File: config.mk
export PLATFORM = ihp-sg13g2
export DESIGN_NAME = conv_tap_scheduler
export DESIGN_NICKNAME = d
export VERILOG_FILES = /design/src/rtl/conv_pkg.sv /design/src/rtl/conv_tap_shifter.sv /design/src/rtl/conv_tap_scheduler.sv
export SDC_FILE = /design/constraint.sdc
export NUM_CORES = 1
export LEC_CHECK = 0
export BUFFER_PORTS_ARGS = -buffer_cell sg13g2_buf_2
export CAP_MARGIN = 20
export CORE_ASPECT_RATIO = 1.1
export CORE_MARGIN = 17
export CORE_UTILIZATION = 25
export CTS_BUF_LIST = sg13g2_buf_2 sg13g2_buf_4 sg13g2_buf_8
export DETAILED_ROUTE_END_ITERATION = 10
export HOLD_SLACK_MARGIN = 0.05
export PLACE_DENSITY = 0.43
export SLEW_MARGIN = 20
export SYNTH_ARGS = -nofsm -noshare
export SYNTH_HDL_FRONTEND = slang
export SYNTH_SLANG_ARGS = --single-unit
export TNS_END_PERCENT = 30
File: constraint.sdc
create_clock -name clk -period 1.3 [get_ports clk]
set_input_delay 0.325 -clock clk [delete_from_list [all_inputs] [get_ports clk]]
set_output_delay 0.325 -clock clk [all_outputs]
set_load 0.05 [all_outputs]
File: src/rtl/conv_pkg.sv
// Shared definitions for the convolution tap scheduler: default sizes,
// FSM state encoding and a word-select helper for packed windows.
package conv_pkg;

   localparam int unsigned CONV_DATA_WIDTH = 16;
   localparam int unsigned CONV_D          = 4;

   // Widest vector / word the word-select helper accepts
   localparam int unsigned VEC_MAX  = 1024;
   localparam int unsigned WORD_MAX = 64;

   typedef enum logic [2:0] {
      ST_IDLE  = 3'd0,
      ST_CLEAR = 3'd1,
      ST_ISSUE = 3'd2,
      ST_DRAIN = 3'd3,
      ST_DONE  = 3'd4
   } state_t;

   // Field k of a dw*d packed vector, counted from the MSB end
   function automatic logic [WORD_MAX-1:0] word_sel(input logic [VEC_MAX-1:0] vec,
                                                    input int unsigned        dw,
                                                    input int unsigned        d,
                                                    input int unsigned        k);
      logic [VEC_MAX-1:0]  sh;
      logic [WORD_MAX-1:0] res;
      sh  = vec >> ((d - 1 - k) * dw);
      res = '0;
      for (int unsigned i = 0; i < WORD_MAX; i++) begin
         res[i] = (i < dw) ? sh[i] : 1'b0;
      end
      return res;
   endfunction

endpackage

File: src/rtl/conv_tap_shifter.sv
// Image/filter window register pair. Parallel-loads both windows, presents
// word 0 (MSB field) and advances one word per shift, so the scheduler never
// needs a D-way operand mux.
module conv_tap_shifter
   import conv_pkg::*;
#(
   parameter int unsigned DATA_WIDTH = CONV_DATA_WIDTH,
   parameter int unsigned D          = CONV_D
) (
   input  logic                    clk,
   input  logic                    reset,
   input  logic                    load,
   input  logic                    shift,
   input  logic [DATA_WIDTH*D-1:0] image_in,
   input  logic [DATA_WIDTH*D-1:0] filter_in,
   output logic [DATA_WIDTH-1:0]   image_word,
   output logic [DATA_WIDTH-1:0]   filter_word
);

   logic [DATA_WIDTH*D-1:0] img_q;
   logic [DATA_WIDTH*D-1:0] flt_q;

   // Load has priority; a shift moves the next word into the MSB field
   always_ff @(posedge clk or negedge reset) begin
      if (!reset) begin
         img_q <= '0;
         flt_q <= '0;
      end else if (load) begin
         img_q <= image_in;
         flt_q <= filter_in;
      end else if (shift) begin
         img_q <= img_q << DATA_WIDTH;
         flt_q <= flt_q << DATA_WIDTH;
      end
   end

   // Current head word of each window
   always_comb begin
      image_word  = DATA_WIDTH'(word_sel(VEC_MAX'(img_q), DATA_WIDTH, D, 0));
      filter_word = DATA_WIDTH'(word_sel(VEC_MAX'(flt_q), DATA_WIDTH, D, 0));
   end

endmodule

File: src/rtl/conv_tap_scheduler.sv
// Sequencer for the shared float16 MAC processing element: clears the PE,
// issues one operand pair per cycle, waits out the PE latency and hands the
// dot-product result out on a valid/ready port with back-pressure.
module conv_tap_scheduler
   import conv_pkg::*;
#(
   parameter int unsigned DATA_WIDTH = CONV_DATA_WIDTH,
   parameter int unsigned D          = CONV_D,
   parameter int unsigned PE_LATENCY = 2
) (
   input  logic                    clk,
   input  logic                    reset,
   input  logic                    start,
   input  logic [DATA_WIDTH*D-1:0] image,
   input  logic [DATA_WIDTH*D-1:0] filter,
   output logic                    busy,
   output logic                    pe_clear,
   output logic [DATA_WIDTH-1:0]   pe_a,
   output logic [DATA_WIDTH-1:0]   pe_b,
   input  logic [DATA_WIDTH-1:0]   pe_result,
   output logic                    out_valid,
   input  logic                    out_ready,
   output logic [DATA_WIDTH-1:0]   out_data
);

   localparam int unsigned CNT_MAX = (D > PE_LATENCY) ? D : PE_LATENCY;
   localparam int unsigned CW      = $clog2(CNT_MAX + 1);

   state_t                  state, state_nx;
   logic [CW-1:0]           tap, tap_nx;
   logic [CW-1:0]           drain, drain_nx;
   logic                    busy_nx, clear_nx, valid_nx;
   logic [DATA_WIDTH-1:0]   a_nx, b_nx, data_nx;
   logic                    load, shift;
   logic [DATA_WIDTH-1:0]   image_word, filter_word;

   conv_tap_shifter #(
      .DATA_WIDTH (DATA_WIDTH),
      .D          (D)
   ) u_shifter (
      .clk         (clk),
      .reset       (reset),
      .load        (load),
      .shift       (shift),
      .image_in    (image),
      .filter_in   (filter),
      .image_word  (image_word),
      .filter_word (filter_word)
   );

   // State register
   always_ff @(posedge clk or negedge reset) begin
      if (!reset) begin
         state <= ST_IDLE;
      end else begin
         state <= state_nx;
      end
   end

   // Next state plus next values of every registered output. Outputs are
   // computed for the state being entered, so they line up with it.
   always_comb begin
      state_nx = state;
      tap_nx   = tap;
      drain_nx = drain;
      busy_nx  = busy;
      clear_nx = 1'b0;
      a_nx     = '0;
      b_nx     = '0;
      valid_nx = out_valid;
      data_nx  = out_data;
      load     = 1'b0;
      shift    = 1'b0;
      case (state)
         ST_IDLE: begin
            busy_nx = 1'b0;
            if (start) begin
               load     = 1'b1;
               busy_nx  = 1'b1;
               clear_nx = 1'b1;
               state_nx = ST_CLEAR;
            end
         end
         ST_CLEAR: begin
            tap_nx   = '0;
            a_nx     = image_word;
            b_nx     = filter_word;
            shift    = 1'b1;
            state_nx = ST_ISSUE;
         end
         ST_ISSUE: begin
            if (tap == CW'(D - 1)) begin
               drain_nx = CW'(PE_LATENCY);
               state_nx = ST_DRAIN;
            end else begin
               tap_nx = tap + CW'(1);
               a_nx   = image_word;
               b_nx   = filter_word;
               shift  = 1'b1;
            end
         end
         ST_DRAIN: begin
            if (drain == CW'(1)) begin
               drain_nx = '0;
               data_nx  = pe_result;
               valid_nx = 1'b1;
               state_nx = ST_DONE;
            end else begin
               drain_nx = drain - CW'(1);
            end
         end
         ST_DONE: begin
            if (out_valid && out_ready) begin
               valid_nx = 1'b0;
               if (start) begin
                  load     = 1'b1;
                  clear_nx = 1'b1;
                  state_nx = ST_CLEAR;
               end else begin
                  busy_nx  = 1'b0;
                  state_nx = ST_IDLE;
               end
            end
         end
         default: begin
            busy_nx  = 1'b0;
            valid_nx = 1'b0;
            state_nx = ST_IDLE;
         end
      endcase
   end

   // Counters and registered outputs
   always_ff @(posedge clk or negedge reset) begin
      if (!reset) begin
         tap       <= '0;
         drain     <= '0;
         busy      <= 1'b0;
         pe_clear  <= 1'b0;
         pe_a      <= '0;
         pe_b      <= '0;
         out_valid <= 1'b0;
         out_data  <= '0;
      end else begin
         tap       <= tap_nx;
         drain     <= drain_nx;
         busy      <= busy_nx;
         pe_clear  <= clear_nx;
         pe_a      <= a_nx;
         pe_b      <= b_nx;
         out_valid <= valid_nx;
         out_data  <= data_nx;
      end
   end

endmodule

# ---- After elaboration in Yosys (flattened, before gate mapping)
# Cells that the tools add are included.
dict set report word_totals {
  word_cells 70
  rom_bits 0
  latch_bits 0
  ram_bits 0
  ff_bits 188
  output_inout_bits 51
  in_bits 148
  n_memories 0
}
dict set report classes {
  div 0
  n_lt_le_gt_ge 0
  bitwise_logic 2
  n_mux 30
  n_addsub 2
  n_mul 0
  shifts 0
  n_eq_ne 12
  reduce_logical 13
}
# cell n
set op_table {}
lappend op_table {{64-bit two-way mux} 4}
lappend op_table {{16-bit case mux with 2 select lines} 2}
lappend op_table {{16-bit two-way mux} 2}
lappend op_table {{3-bit two-way mux} 7}
lappend op_table {{3-bit case mux with 5 select lines} 1}
lappend op_table {{2-bit inequality test, second input constant} 6}
lappend op_table {{3-bit case mux with 2 select lines} 2}
lappend op_table {{3-bit by 2-bit == test with 1-bit output, second input constant} 3}
lappend op_table {{1-bit two-way mux} 8}
lappend op_table {{3-bit by 1-bit == test with 1-bit output, second input constant} 2}
lappend op_table {{1-bit case mux with 3 select lines} 2}
lappend op_table {{2-bit AND reduction} 3}
lappend op_table {{3-bit AND reduction} 2}
lappend op_table {{2-bit nonzero test} 3}
lappend op_table {{3-bit OR reduction} 2}
lappend op_table {{1-bit case mux with 2 select lines} 2}
lappend op_table {{4-bit AND reduction} 1}
lappend op_table {{3-bit by 1-bit adder with 3-bit output, second input constant} 1}
lappend op_table {{3-bit == test, second input constant} 1}
lappend op_table {{3-bit zero test} 1}
lappend op_table {{3-bit by 1-bit subtractor with 3-bit output, second input constant} 1}
lappend op_table {{1-bit inverter} 2}
lappend op_table {{1-bit logical AND} 1}

# ---- Longest topological paths before layout
# Gate-level depths: netlist (run 1).
dict set report logic_depth {
  word_depth 5
  ltp_mapped 9
  mapped_depth_nobuf 5
}

# ---- Hierarchy
# From an unflattened synthesis (run 1), not the netlist that was laid out.
dict set report unflattened {
  hier_cells 660
  area_unflattened_um2 15923.2
}
# mod area_per_inst_um2 cells_per_inst instances
set by_module_without_submodules {}
lappend by_module_without_submodules {conv_tap_shifter 11621.2 480 1}
lappend by_module_without_submodules {conv_tap_scheduler 4301.9 180 1}

# ---- Worst setup path before layout (run 1)
# No wires, ideal clock.
dict set report synth_timing {
  kind {register to register}
  from {register out_valid}
  to {register u_shifter.flt_q[56]}
  n_path_buf 3
  path_slack_ns 0.128
  t_arrival_ns 1.046
  stages_incl_launch_ff 8
  path_cell_list {dfrbpq_1 nand2_1 a21oi_1 buf_4 buf_4 buf_4 a221oi_1 nand3b_1}
}
dict set report synth_via {
  elab_chain_len 4
}
# element line_no
set synth_rtl {}
lappend synth_rtl {{start, declared} conv_tap_scheduler.sv:21} ;# output logic out_valid,
lappend synth_rtl {{start signal, assigned} conv_tap_scheduler.sv:151} ;# out_valid <= valid_nx;
lappend synth_rtl {{1-bit logical AND (*)} conv_tap_scheduler.sv:113} ;# if (out_valid && out_ready) begin
lappend synth_rtl {{1-bit two-way mux (*)} conv_tap_scheduler.sv:113}
lappend synth_rtl {{1-bit case mux with 2 select lines (*)} conv_tap_scheduler.sv:74} ;# case (state)
lappend synth_rtl {{64-bit two-way mux or 2-bit nonzero test (tied branches)} n/a}
lappend synth_rtl {{end signal, assigned} conv_tap_shifter.sv:30} ;# flt_q <= filter_in;
lappend synth_rtl {{end signal, assigned} conv_tap_shifter.sv:33} ;# flt_q <= flt_q << DATA_WIDTH;
lappend synth_rtl {{end, declared} conv_tap_shifter.sv:21} ;# logic [DATA_WIDTH*D-1:0] flt_q;
# Every way passes the cells marked *; elsewhere a longest branch is shown, timed or not.
# A chain may end at the register's enable or synchronous reset.

# ---- Worst setup path after layout (run 1)
dict set report layout_timing {
  from {register out_valid}
  to {register u_shifter.flt_q[28]}
}
# Same word-level chain as after synthesis.

==> results of run 1 <==
repair_timing:
item                       CTS  global route
gates resized for setup      2            11
pin swaps                    0             1
setup buffers                0             0
setup endpoints to repair    6           125
gates cloned                 0             0
power by group:
part | internal, W | switching, W
Clock | 0.00277 | 0.00172
Sequential | 0.0106 | 0.000589
Combinational | 0.00321 | 0.00400
Total | 0.0166 | 0.00631
cell usage after synthesis (3+ instances only):
| master | instances | area (um^2) |
|---|---|---|
| nand2_1 | 3 | 21.8 |
| nand3_1 | 199 | 1810 |
| o21ai_1 | 54 | 490 |
| nor2_1 | 5 | 36.3 |
| nor3_1 | 44 | 399 |
| buf_2 | 34 | 308 |
| or3_1 | 10 | 127 |
| buf_1 | 44 | 319 |
| a21oi_1 | 16 | 145 |
| a221oi_1 | 96 | 1390 |
| nand3b_1 | 88 | 1120 |
| buf_4 | 22 | 319 |
| and3_1 | 11 | 140 |
| dfrbpq_1 | 188 | 9210 |
| mux2_1 | 24 | 435 |
| inv_1 | 109 | 593 |
| buf_8 | 16 | 377 |
| nor2b_1 | 4 | 36.3 |
| a21o_1 | 4 | 50.8 |
layer usage:
metal	GRT usage	routed length [um]
Metal5	0	1
Metal2	0.157	23300
Metal3	0.110	20700
Metal4	0.000659	930
critical path: stages (launching register included):
cell	delay, ns
dfrbpq_1	0.20
nand2_1	0.08
a21oi_2	0.14
buf_8	0.13
buf_1	0.10
buf_8	0.08
buf_2	0.11
a221oi_1	0.10
nand3b_1	0.11
final cells by class:
type	instances	area, um^2	area share
inverter	111	617	0.0277
timing repair buffer	451	4890	0.220
sequential	188	9210	0.414
clock inverter	4	21.8	0.000979
antenna	1	5.44	0.000245
multi-input combinational	568	6330	0.285
clock buffer	49	1160	0.0520
registers in the layout, summed over array words and instances, names as in the netlist, 3 cells and up:
register,cells
u_shifter.img_q,64
pe_a,16
out_data,16
state,3
tap,3
pe_b,16
u_shifter.flt_q,64
drain,3
stage by stage:
stage	util	total power, W
2_1_floorplan	-	0.0160
3_3_place_gp	0.306	0.0185
3_5_place_dp	0.306	0.0185
4_1_cts	0.324	0.0231
5_1_grt	0.324	0.0242
6_report	0.324	0.0229
kinds of logic (layout without fill, tap and decap cells):
kind of cell	count (synthesis)	in the layout	share of synthesized area
muxes	24	24	0.0249
buffers and inverters	228	615	0.113
AOI/OAI and AO/OA	172	172	0.120
and+or+nand+nor	372	372	0.216
DFF	188	188	0.526
other	0	1	0
final timing paths:
path	slack (ns)	start	cells past startpoint	end
setup reg to reg	0.13	out_valid$_DFFE_PN0P_	8	u_shifter.flt_q[28]$_DFFE_PN0P_
hold reg to reg	0.28	u_shifter.img_q[57]$_DFFE_PN0P_	2	pe_a[9]$_DFF_PN0_
max in group asynchronous	0.59	reset	4	out_data[12]$_DFFE_PN0P_
setup / recovery	0.13	out_valid$_DFFE_PN0P_	8	u_shifter.flt_q[28]$_DFFE_PN0P_
hold / removal	0.17	filter[12]	3	u_shifter.flt_q[12]$_DFFE_PN0P_
min in group asynchronous	0.26	reset	1	u_shifter.img_q[54]$_DFFE_PN0P_
==> flow_summary.toml, run 1 <==
[status]
status = "complete, but fails checks"
violations = "max-fanout violations"

[place]
dp_cells = 1318
place_area_um2 = 21000
io_buffers = 198
dpl.hpwl_um = 35800
place_congestion = 0.530
post-place-ws_ns = -0.271

[sta]
tightestPinTransition_ns = 0.226
setup_viol = 0
tns_ns = 0
max_slew_margin = 0.910
period_needed_ns = 1.17
fin_worst_skew_ns = 0.00605
hold_viol_final = 0
fin_crit_sh = 0.901
fanout_violations = 1
maxSlewViolCount = 0
fin_ws_ns = 0.129
fin_hold_ws_ns = 0.174
grt_setup_unrepaired = "true"
fmax_ghz = 0.854

[routing]
initialDrtViolationCount = 492
post_drt_via_cell_ratio = 6.11
wl_um = 44900
vias = 8386
drc_errors = 0
drtPass1Iterations = 4
wl_per_cell_um = 32.7
drtAntennaViolNets = 0

[run]
drv_cap = 0

[synth]
synth_nets = 1132
avgSynthCellArea_um2 = 17.8
ys_types = 30
yosysWarningCount = 1
syn_area_um2 = 17500
synthCells = 984
yosys_register_bits = 188
synth-seq-area-share = 0.526
synth_ff_type = "dfrbpq_1"

[die]
num_tap_cells = 0
die_area_um2 = 89200
chipWidth_um = 286
rows = 72
start_util = 0.255
fp.coreArea_um2 = 68600
io_pins = 199
fp.dieH_um = 312

[cts]
cts_made_buffers = 49
clkSinkCount = 188
cts_max_path_buffers = 3
cts.hold.buffers_added = 0
cts_tree = "done"
clock_latency_ns = 0.32
clk_pin_slew_ns = 0.03
ctsRootBufferMaster = "buf_8"
htreeDepth = 5

[setup_path]
crit_path_max_fanout = 8
required_ns = 1.49
cp.arrival_ns = 1.36
path_class = "reg -> reg"
setup.worst_path.start_class = "flip-flop"
endpoint_kind = "flip-flop"

[finish]
fin_area_um2 = 22200
layout-drive-gt1-share = 0.283
layout.nets = 1517
mostFrequentLayoutCell = "buf_2"
fin_cells = 1372
layout_common_cells = "buf_2, nand3_1, dfrbpq_1"
synthToLayoutAreaGrowth_pct = 26.9
n_fill_cell = 4519

[grt]
overflow = 0
grt_pass1_wl_um = 67000
first_global_vias = 9271
grtUsageTotal = 0.0659
antenna_found_initial = 1
grt_max_degree = 17

[worst_hold_path]
hp-class = "in -> reg"

[power]
powerDensity_nw_per_um2 = 1030
p_leak_nw = 3030
vdd_drop_max_mv = 17.0
(Power assumes the default switching activity.)
==> run 2: changes to the inputs <==
BUFFER_PORTS_ARGS = default   (was -buffer_cell sg13g2_buf_2)
CTS_BUF_LIST = sg13g2_buf_4 sg13g2_buf_8 sg13g2_buf_16   (was sg13g2_buf_2 sg13g2_buf_4 sg13g2_buf_8)
DONT_BUFFER_PORTS = 1   (was default)
PLACE_DENSITY = 0.36   (was 0.43)
==> run 2 against run 1 <==
The run still ends with max-fanout violations unresolved. First-iteration DRC count down 17%. Combinational power fell by 14%. Clock power grew 24%. Register-to-register slack lost 0.097 ns. Power up 3.5%. Hold slack worse by 0.096 ns. Routed wire length shrank 0.27%. Count of clock-buffer cells in the layout stayed put. Largest power group unchanged.
==> flow_summary.toml, run 2 (synthesized netlist as in run 1, its figures left out) <==
[sta]
setup_viol = 0
tightestPinTransition_ns = 0.267
period_needed_ns = 1.27
fin_ws_ns = 0.0318
fin_crit_sh = 0.976
fin_worst_skew_ns = 0.00604
fanout_violations = 1
fmax_ghz = 0.789
maxSlewViolCount = 0
max_slew_margin = 0.894
hold_viol_final = 0
fin_hold_ws_ns = 0.0782

[cts]
cts_made_buffers = 49
htreeDepth = 5
cts_max_path_buffers = 3
clkSinkCount = 188
clk_pin_slew_ns = 0.03
cts_tree = "done"
ctsRootBufferMaster = "buf_8"
clock_latency_ns = 0.39

[grt]
grtUsagemetal4 = 0.00184
grt_max_degree = 189
antenna_found_initial = 1
grt_use_metal2 = 0.148
grt.busiest_layer = "Metal2"
grtUsagemetal3 = 0.117
first_global_vias = 8914
grt_pass1_wl_um = 66200
grtUsageTotal = 0.0661
overflow = 0

[routing]
drc_errors = 0
vias = 8110
post_drt_via_cell_ratio = 6.49
drtPass1Iterations = 4
initialDrtViolationCount = 408
wl_per_cell_um = 35.9
wl_um = 44800
drtAntennaViolNets = 0

[place]
place_congestion = 0.542
io_buffers = 0
post-place-ws_ns = -0.104
dpl.hpwl_um = 33500

[setup_path]
setup.worst_path.start_class = "flip-flop"
path_class = "reg -> reg"
crit_path_max_fanout = 8
required_ns = 1.57
cp.arrival_ns = 1.54
endpoint_kind = "flip-flop"
ff2ff_path_depth = 8

[die]
num_tap_cells = 0
fp.coreArea_um2 = 68600
chipWidth_um = 286
die_area_um2 = 89200
rows = 72
start_util = 0.255
io_pins = 199
fp.dieH_um = 312

[finish]
synthToLayoutAreaGrowth_pct = 25.4
mostFrequentLayoutCell = "nand3_1"
layout-drive-gt1-share = 0.138
layout.nets = 1394
final_core_util = 0.320
layout_common_cells = "nand3_1, dfrbpq_1, buf_1"
reg_top3 = "u_shifter.flt_q x64, u_shifter.img_q x64"

[run]
drv_cap = 0

[status]
violations = "max-fanout violations"
status = "complete, but fails checks"

[power]
p_leak_nw = 3070
powerDensity_nw_per_um2 = 1080
vdd_drop_max_mv = 6.68

[worst_hold_path]
hp-class = "in -> async"
-- run 2: cell count changes in the layout (fill, tap and decap cells not counted), moves of 2 or more --
| cell | delta |
|---|---|
| buf_2 | -200 |
| dlygate4sd3_1 | +95 |
| buf_8 | -35 |
| buf_16 | +18 |
| buf_1 | -2 |
-- run 2: metrics by stage --
stage | instances | area (um^2) | TNS (ns) | total power, W
detailed placement | 1087 | 18700 | -1.64 | 0.0179
global placement | 1085 | 18700 | -0.114 | 0.0179
finish | 1249 | 22000 | 0 | 0.0238
floorplan | 984 | 17500 | 0 | 0.0160
CTS | 1224 | 21600 | 0 | 0.0237
global route | 1248 | 22000 | -0.216 | 0.0250
-- run 2: routing by layer --
metal,share of wire,wire length [um]
Metal5,0,0
Metal4,0.014,611
Metal3,0.49,21700
Metal2,0.50,22400
-- run 2: path summary, 6_finish.rpt --
path	slack, ns	from	end
min in group clk	0.08	image[33]	u_shifter.img_q[33]$_DFFE_PN0P_
max in group asynchronous	1.06	reset	pe_b[10]$_DFF_PN0_
setup / recovery	0.03	tap[2]$_DFFE_PN0P_	u_shifter.img_q[17]$_DFFE_PN0P_
hold / removal	0.08	reset	u_shifter.img_q[6]$_DFFE_PN0P_
setup reg to reg	0.03	tap[2]$_DFFE_PN0P_	u_shifter.img_q[17]$_DFFE_PN0P_
hold reg to reg	0.28	u_shifter.img_q[58]$_DFFE_PN0P_	pe_a[10]$_DFF_PN0_
-- run 2: power breakdown --
part	internal [W]	switching [W]
Combinational	0.00303	0.00316
Sequential	0.0106	0.00133
Clock	0.00367	0.00192
-- run 2: worst max-delay path: stages, from the launching register on --
cell and delay (ns):
dfrbpq_2 0.18, nand3b_1 0.16, buf_1 0.14, a21oi_2 0.10, buf_1 0.14, buf_2 0.15
buf_1 0.10, nor3_1 0.04, or3_1 0.15
-- run 2: area by class of cell --
class,instances,area (um^2)
Antenna cell,1,5.44
Clock buffer,49,1500
Clock inverter,4,21.8
Fill cell,4468,46600
Inverter,111,615
Multi-Input combinational cell,568,6340
Sequential cell,188,9210
Timing Repair Buffer,328,4270
-- run 2: timing repair --
| item | 4_1_cts | 5_1_grt |
|---|---|---|
| hold buffers | 84 | 11 |
| hold endpoints to repair | 84 | 11 |
| setup buffers | 0 | 13 |
| resized for setup | 4 | 15 |
| pin swaps | 0 | 4 |
| gates cloned | 0 | 0 |
| endpoints found under the setup margin | 38 | 122 |
==> run 3: changes to the inputs <==
CORE_MARGIN = 20   (was 17)
PLACE_DENSITY = 0.42   (was 0.36)
==> run 3 against run 2 <==
Clock power barely moved. Final cell count barely moved. Largest power group unchanged. Design area fell by 0.26%. Combinational power fell by 3.4%. The flow still finishes with violations (max-fanout violations). Largest cell class unchanged. Utilization fell by 0.082 points.
==> flow_summary.toml, run 3 (synthesized netlist as in run 1, its figures left out) <==
[setup_path]
cp.arrival_ns = 1.46
endpoint_kind = "flip-flop"
path_buf_inv = 4
cp_slowest_stage_delay_ns = 0.22
crit_chain = "nor2_1, buf_8, buf_8, buf_1, buf_1, and3_1, or3_1"
crit_path_max_fanout = 8
required_ns = 1.57
setup.worst_path.start_class = "flip-flop"
cpLargestDelayFamily = "buffers and inverters"
path_class = "reg -> reg"
worst_path_max_delay_cell = "dfrbpq_2"

[die]
chipWidth_um = 292
fp.dieH_um = 318
rows = 72
fp.coreArea_um2 = 68600
io_pins = 199
start_util = 0.255
num_tap_cells = 0
die_area_um2 = 92900

[sta]
fmax_ghz = 0.843
maxSlewViolCount = 0
max_slew_margin = 0.886
grt_setup_unrepaired = "false"
period_needed_ns = 1.19
fanout_violations = 1
tns_ns = 0
fin_crit_sh = 0.913
tightestPinTransition_ns = 0.286
fin_worst_skew_ns = 0.00896
setup_viol = 0
hold_viol_final = 0
fin_hold_ws_ns = 0.0758

[finish]
layout.nets = 1396
fin_cells = 1250
reg_top3 = "u_shifter.flt_q x64, u_shifter.img_q x64"
diodes = 0
layout-drive-gt1-share = 0.115
synthToLayoutAreaGrowth_pct = 25.1
n_fill_cell = 4488
mostFrequentLayoutCell = "nand3_1"
layout_common_cells = "nand3_1, dfrbpq_1, buf_1"

[power]
vdd_drop_max_mv = 11.3
swShare = 0.269
p_int_w = 0.0172
power.share.clock = 0.237
p_leak_nw = 3070
seq_power_share = 0.509
power_frac_comb = 0.254
powerDensity_nw_per_um2 = 1070
p_sw_w = 0.00632

[cts]
cts_made_buffers = 49
cts_max_path_buffers = 3
clkSinkCount = 188
clk_pin_slew_ns = 0.03
cts_tree = "done"
ctsRootBufferMaster = "buf_8"
clock_latency_ns = 0.39
htreeDepth = 5

[place]
io_buffers = 0
dpl.hpwl_um = 33600
place_congestion = 0.534
dp_cells = 1084

[worst_hold_path]
hp-class = "in -> async"

[grt]
grtUsagemetal3 = 0.107
grt_pass1_wl_um = 65600
grt.busiest_layer = "Metal2"
antenna_found_initial = 1
grt_use_metal2 = 0.148
grtUsagemetal4 = 0.00192
first_global_vias = 8704
grt_max_degree = 189
overflow = 0
grtUsageTotal = 0.0632

[routing]
vias = 8011
initialDrtViolationCount = 384
wl_per_cell_um = 35.5
drc_errors = 0
wl_um = 44400
drtAntennaViolNets = 0
post_drt_via_cell_ratio = 6.41
drtPass1Iterations = 4

[run]
drv_cap = 0

[status]
violations = "max-fanout violations"
status = "complete, but fails checks"
-- run 3: worst paths after layout --
path                                                 start                         endpoint  slack [ns]  depth (start not counted)
min in group clk                                filter[27]  u_shifter.flt_q[27]$_DFFE_PN0P_        0.08                          2
min reg2reg                u_shifter.flt_q[56]$_DFFE_PN0P_                pe_b[8]$_DFF_PN0_        0.28                          2
max reg2reg                           state[0]$_DFFE_PN0P_  u_shifter.img_q[18]$_DFFE_PN0P_        0.11                          7
max in group asynchronous                            reset            out_valid$_DFFE_PN0P_        1.01                          0
min                                                  reset                pe_a[9]$_DFF_PN0_        0.08                          0
max                                   state[0]$_DFFE_PN0P_  u_shifter.img_q[18]$_DFFE_PN0P_        0.11                          7
-- run 3: layer usage --
metal,up-vias,routed length (um),part of all wire
Metal2,3672,22800,0.51
Metal5,-,24,0.00054
Metal4,4,669,0.015
Metal1,4237,-,-
Metal3,98,20800,0.47
-- run 3: repair_timing --
item,CTS,global route
resized for setup,0,3
setup buffers,0,0
hold buffers,104,9
endpoints found under the setup margin,0,61
hold endpoints to repair,104,9
-- run 3: per-stage QoR --
stage | total power, W | setup slack, ns | area [um^2] | util
2_1_floorplan | 0.0160 | 0.128 | 17500 | -
3_3_place_gp | 0.0178 | 0.0295 | 18500 | 0.270
3_5_place_dp | 0.0178 | 0.0291 | 18500 | 0.270
4_1_cts | 0.0237 | 0.0366 | 21800 | 0.317
5_1_grt | 0.0247 | 0.00413 | 21900 | 0.319
6_report | 0.0235 | 0.113 | 21900 | 0.319
-- run 3: layout make-up --
class / instances / area, um^2 / area share
sequential: 188 / 9210 / 0.420
multi-input combinational: 568 / 6320 / 0.289
timing repair buffer: 330 / 4230 / 0.193
clock buffer: 49 / 1500 / 0.0687
inverter: 111 / 615 / 0.0281
clock inverter: 4 / 21.8 / 0.000994
-- run 3: power groups by stage --
stage / sequential (W) / combinational [W] / clock, W
after detailed placement: 0.0121 / 0.00578 / 0
after global placement: 0.0121 / 0.00575 / 0
after floorplan: 0.0118 / 0.00413 / 0
after global routing: 0.0121 / 0.00666 / 0.00595
after CTS: 0.0120 / 0.00601 / 0.00569
final: 0.0120 / 0.00598 / 0.00558
-- run 3: worst reg2reg max path: stages, from the launching register on --
cell      delay, ns
dfrbpq_2       0.22
nor2_1         0.14
buf_8          0.14
buf_8          0.09
buf_1          0.14
buf_1          0.13
and3_1         0.13
or3_1          0.07
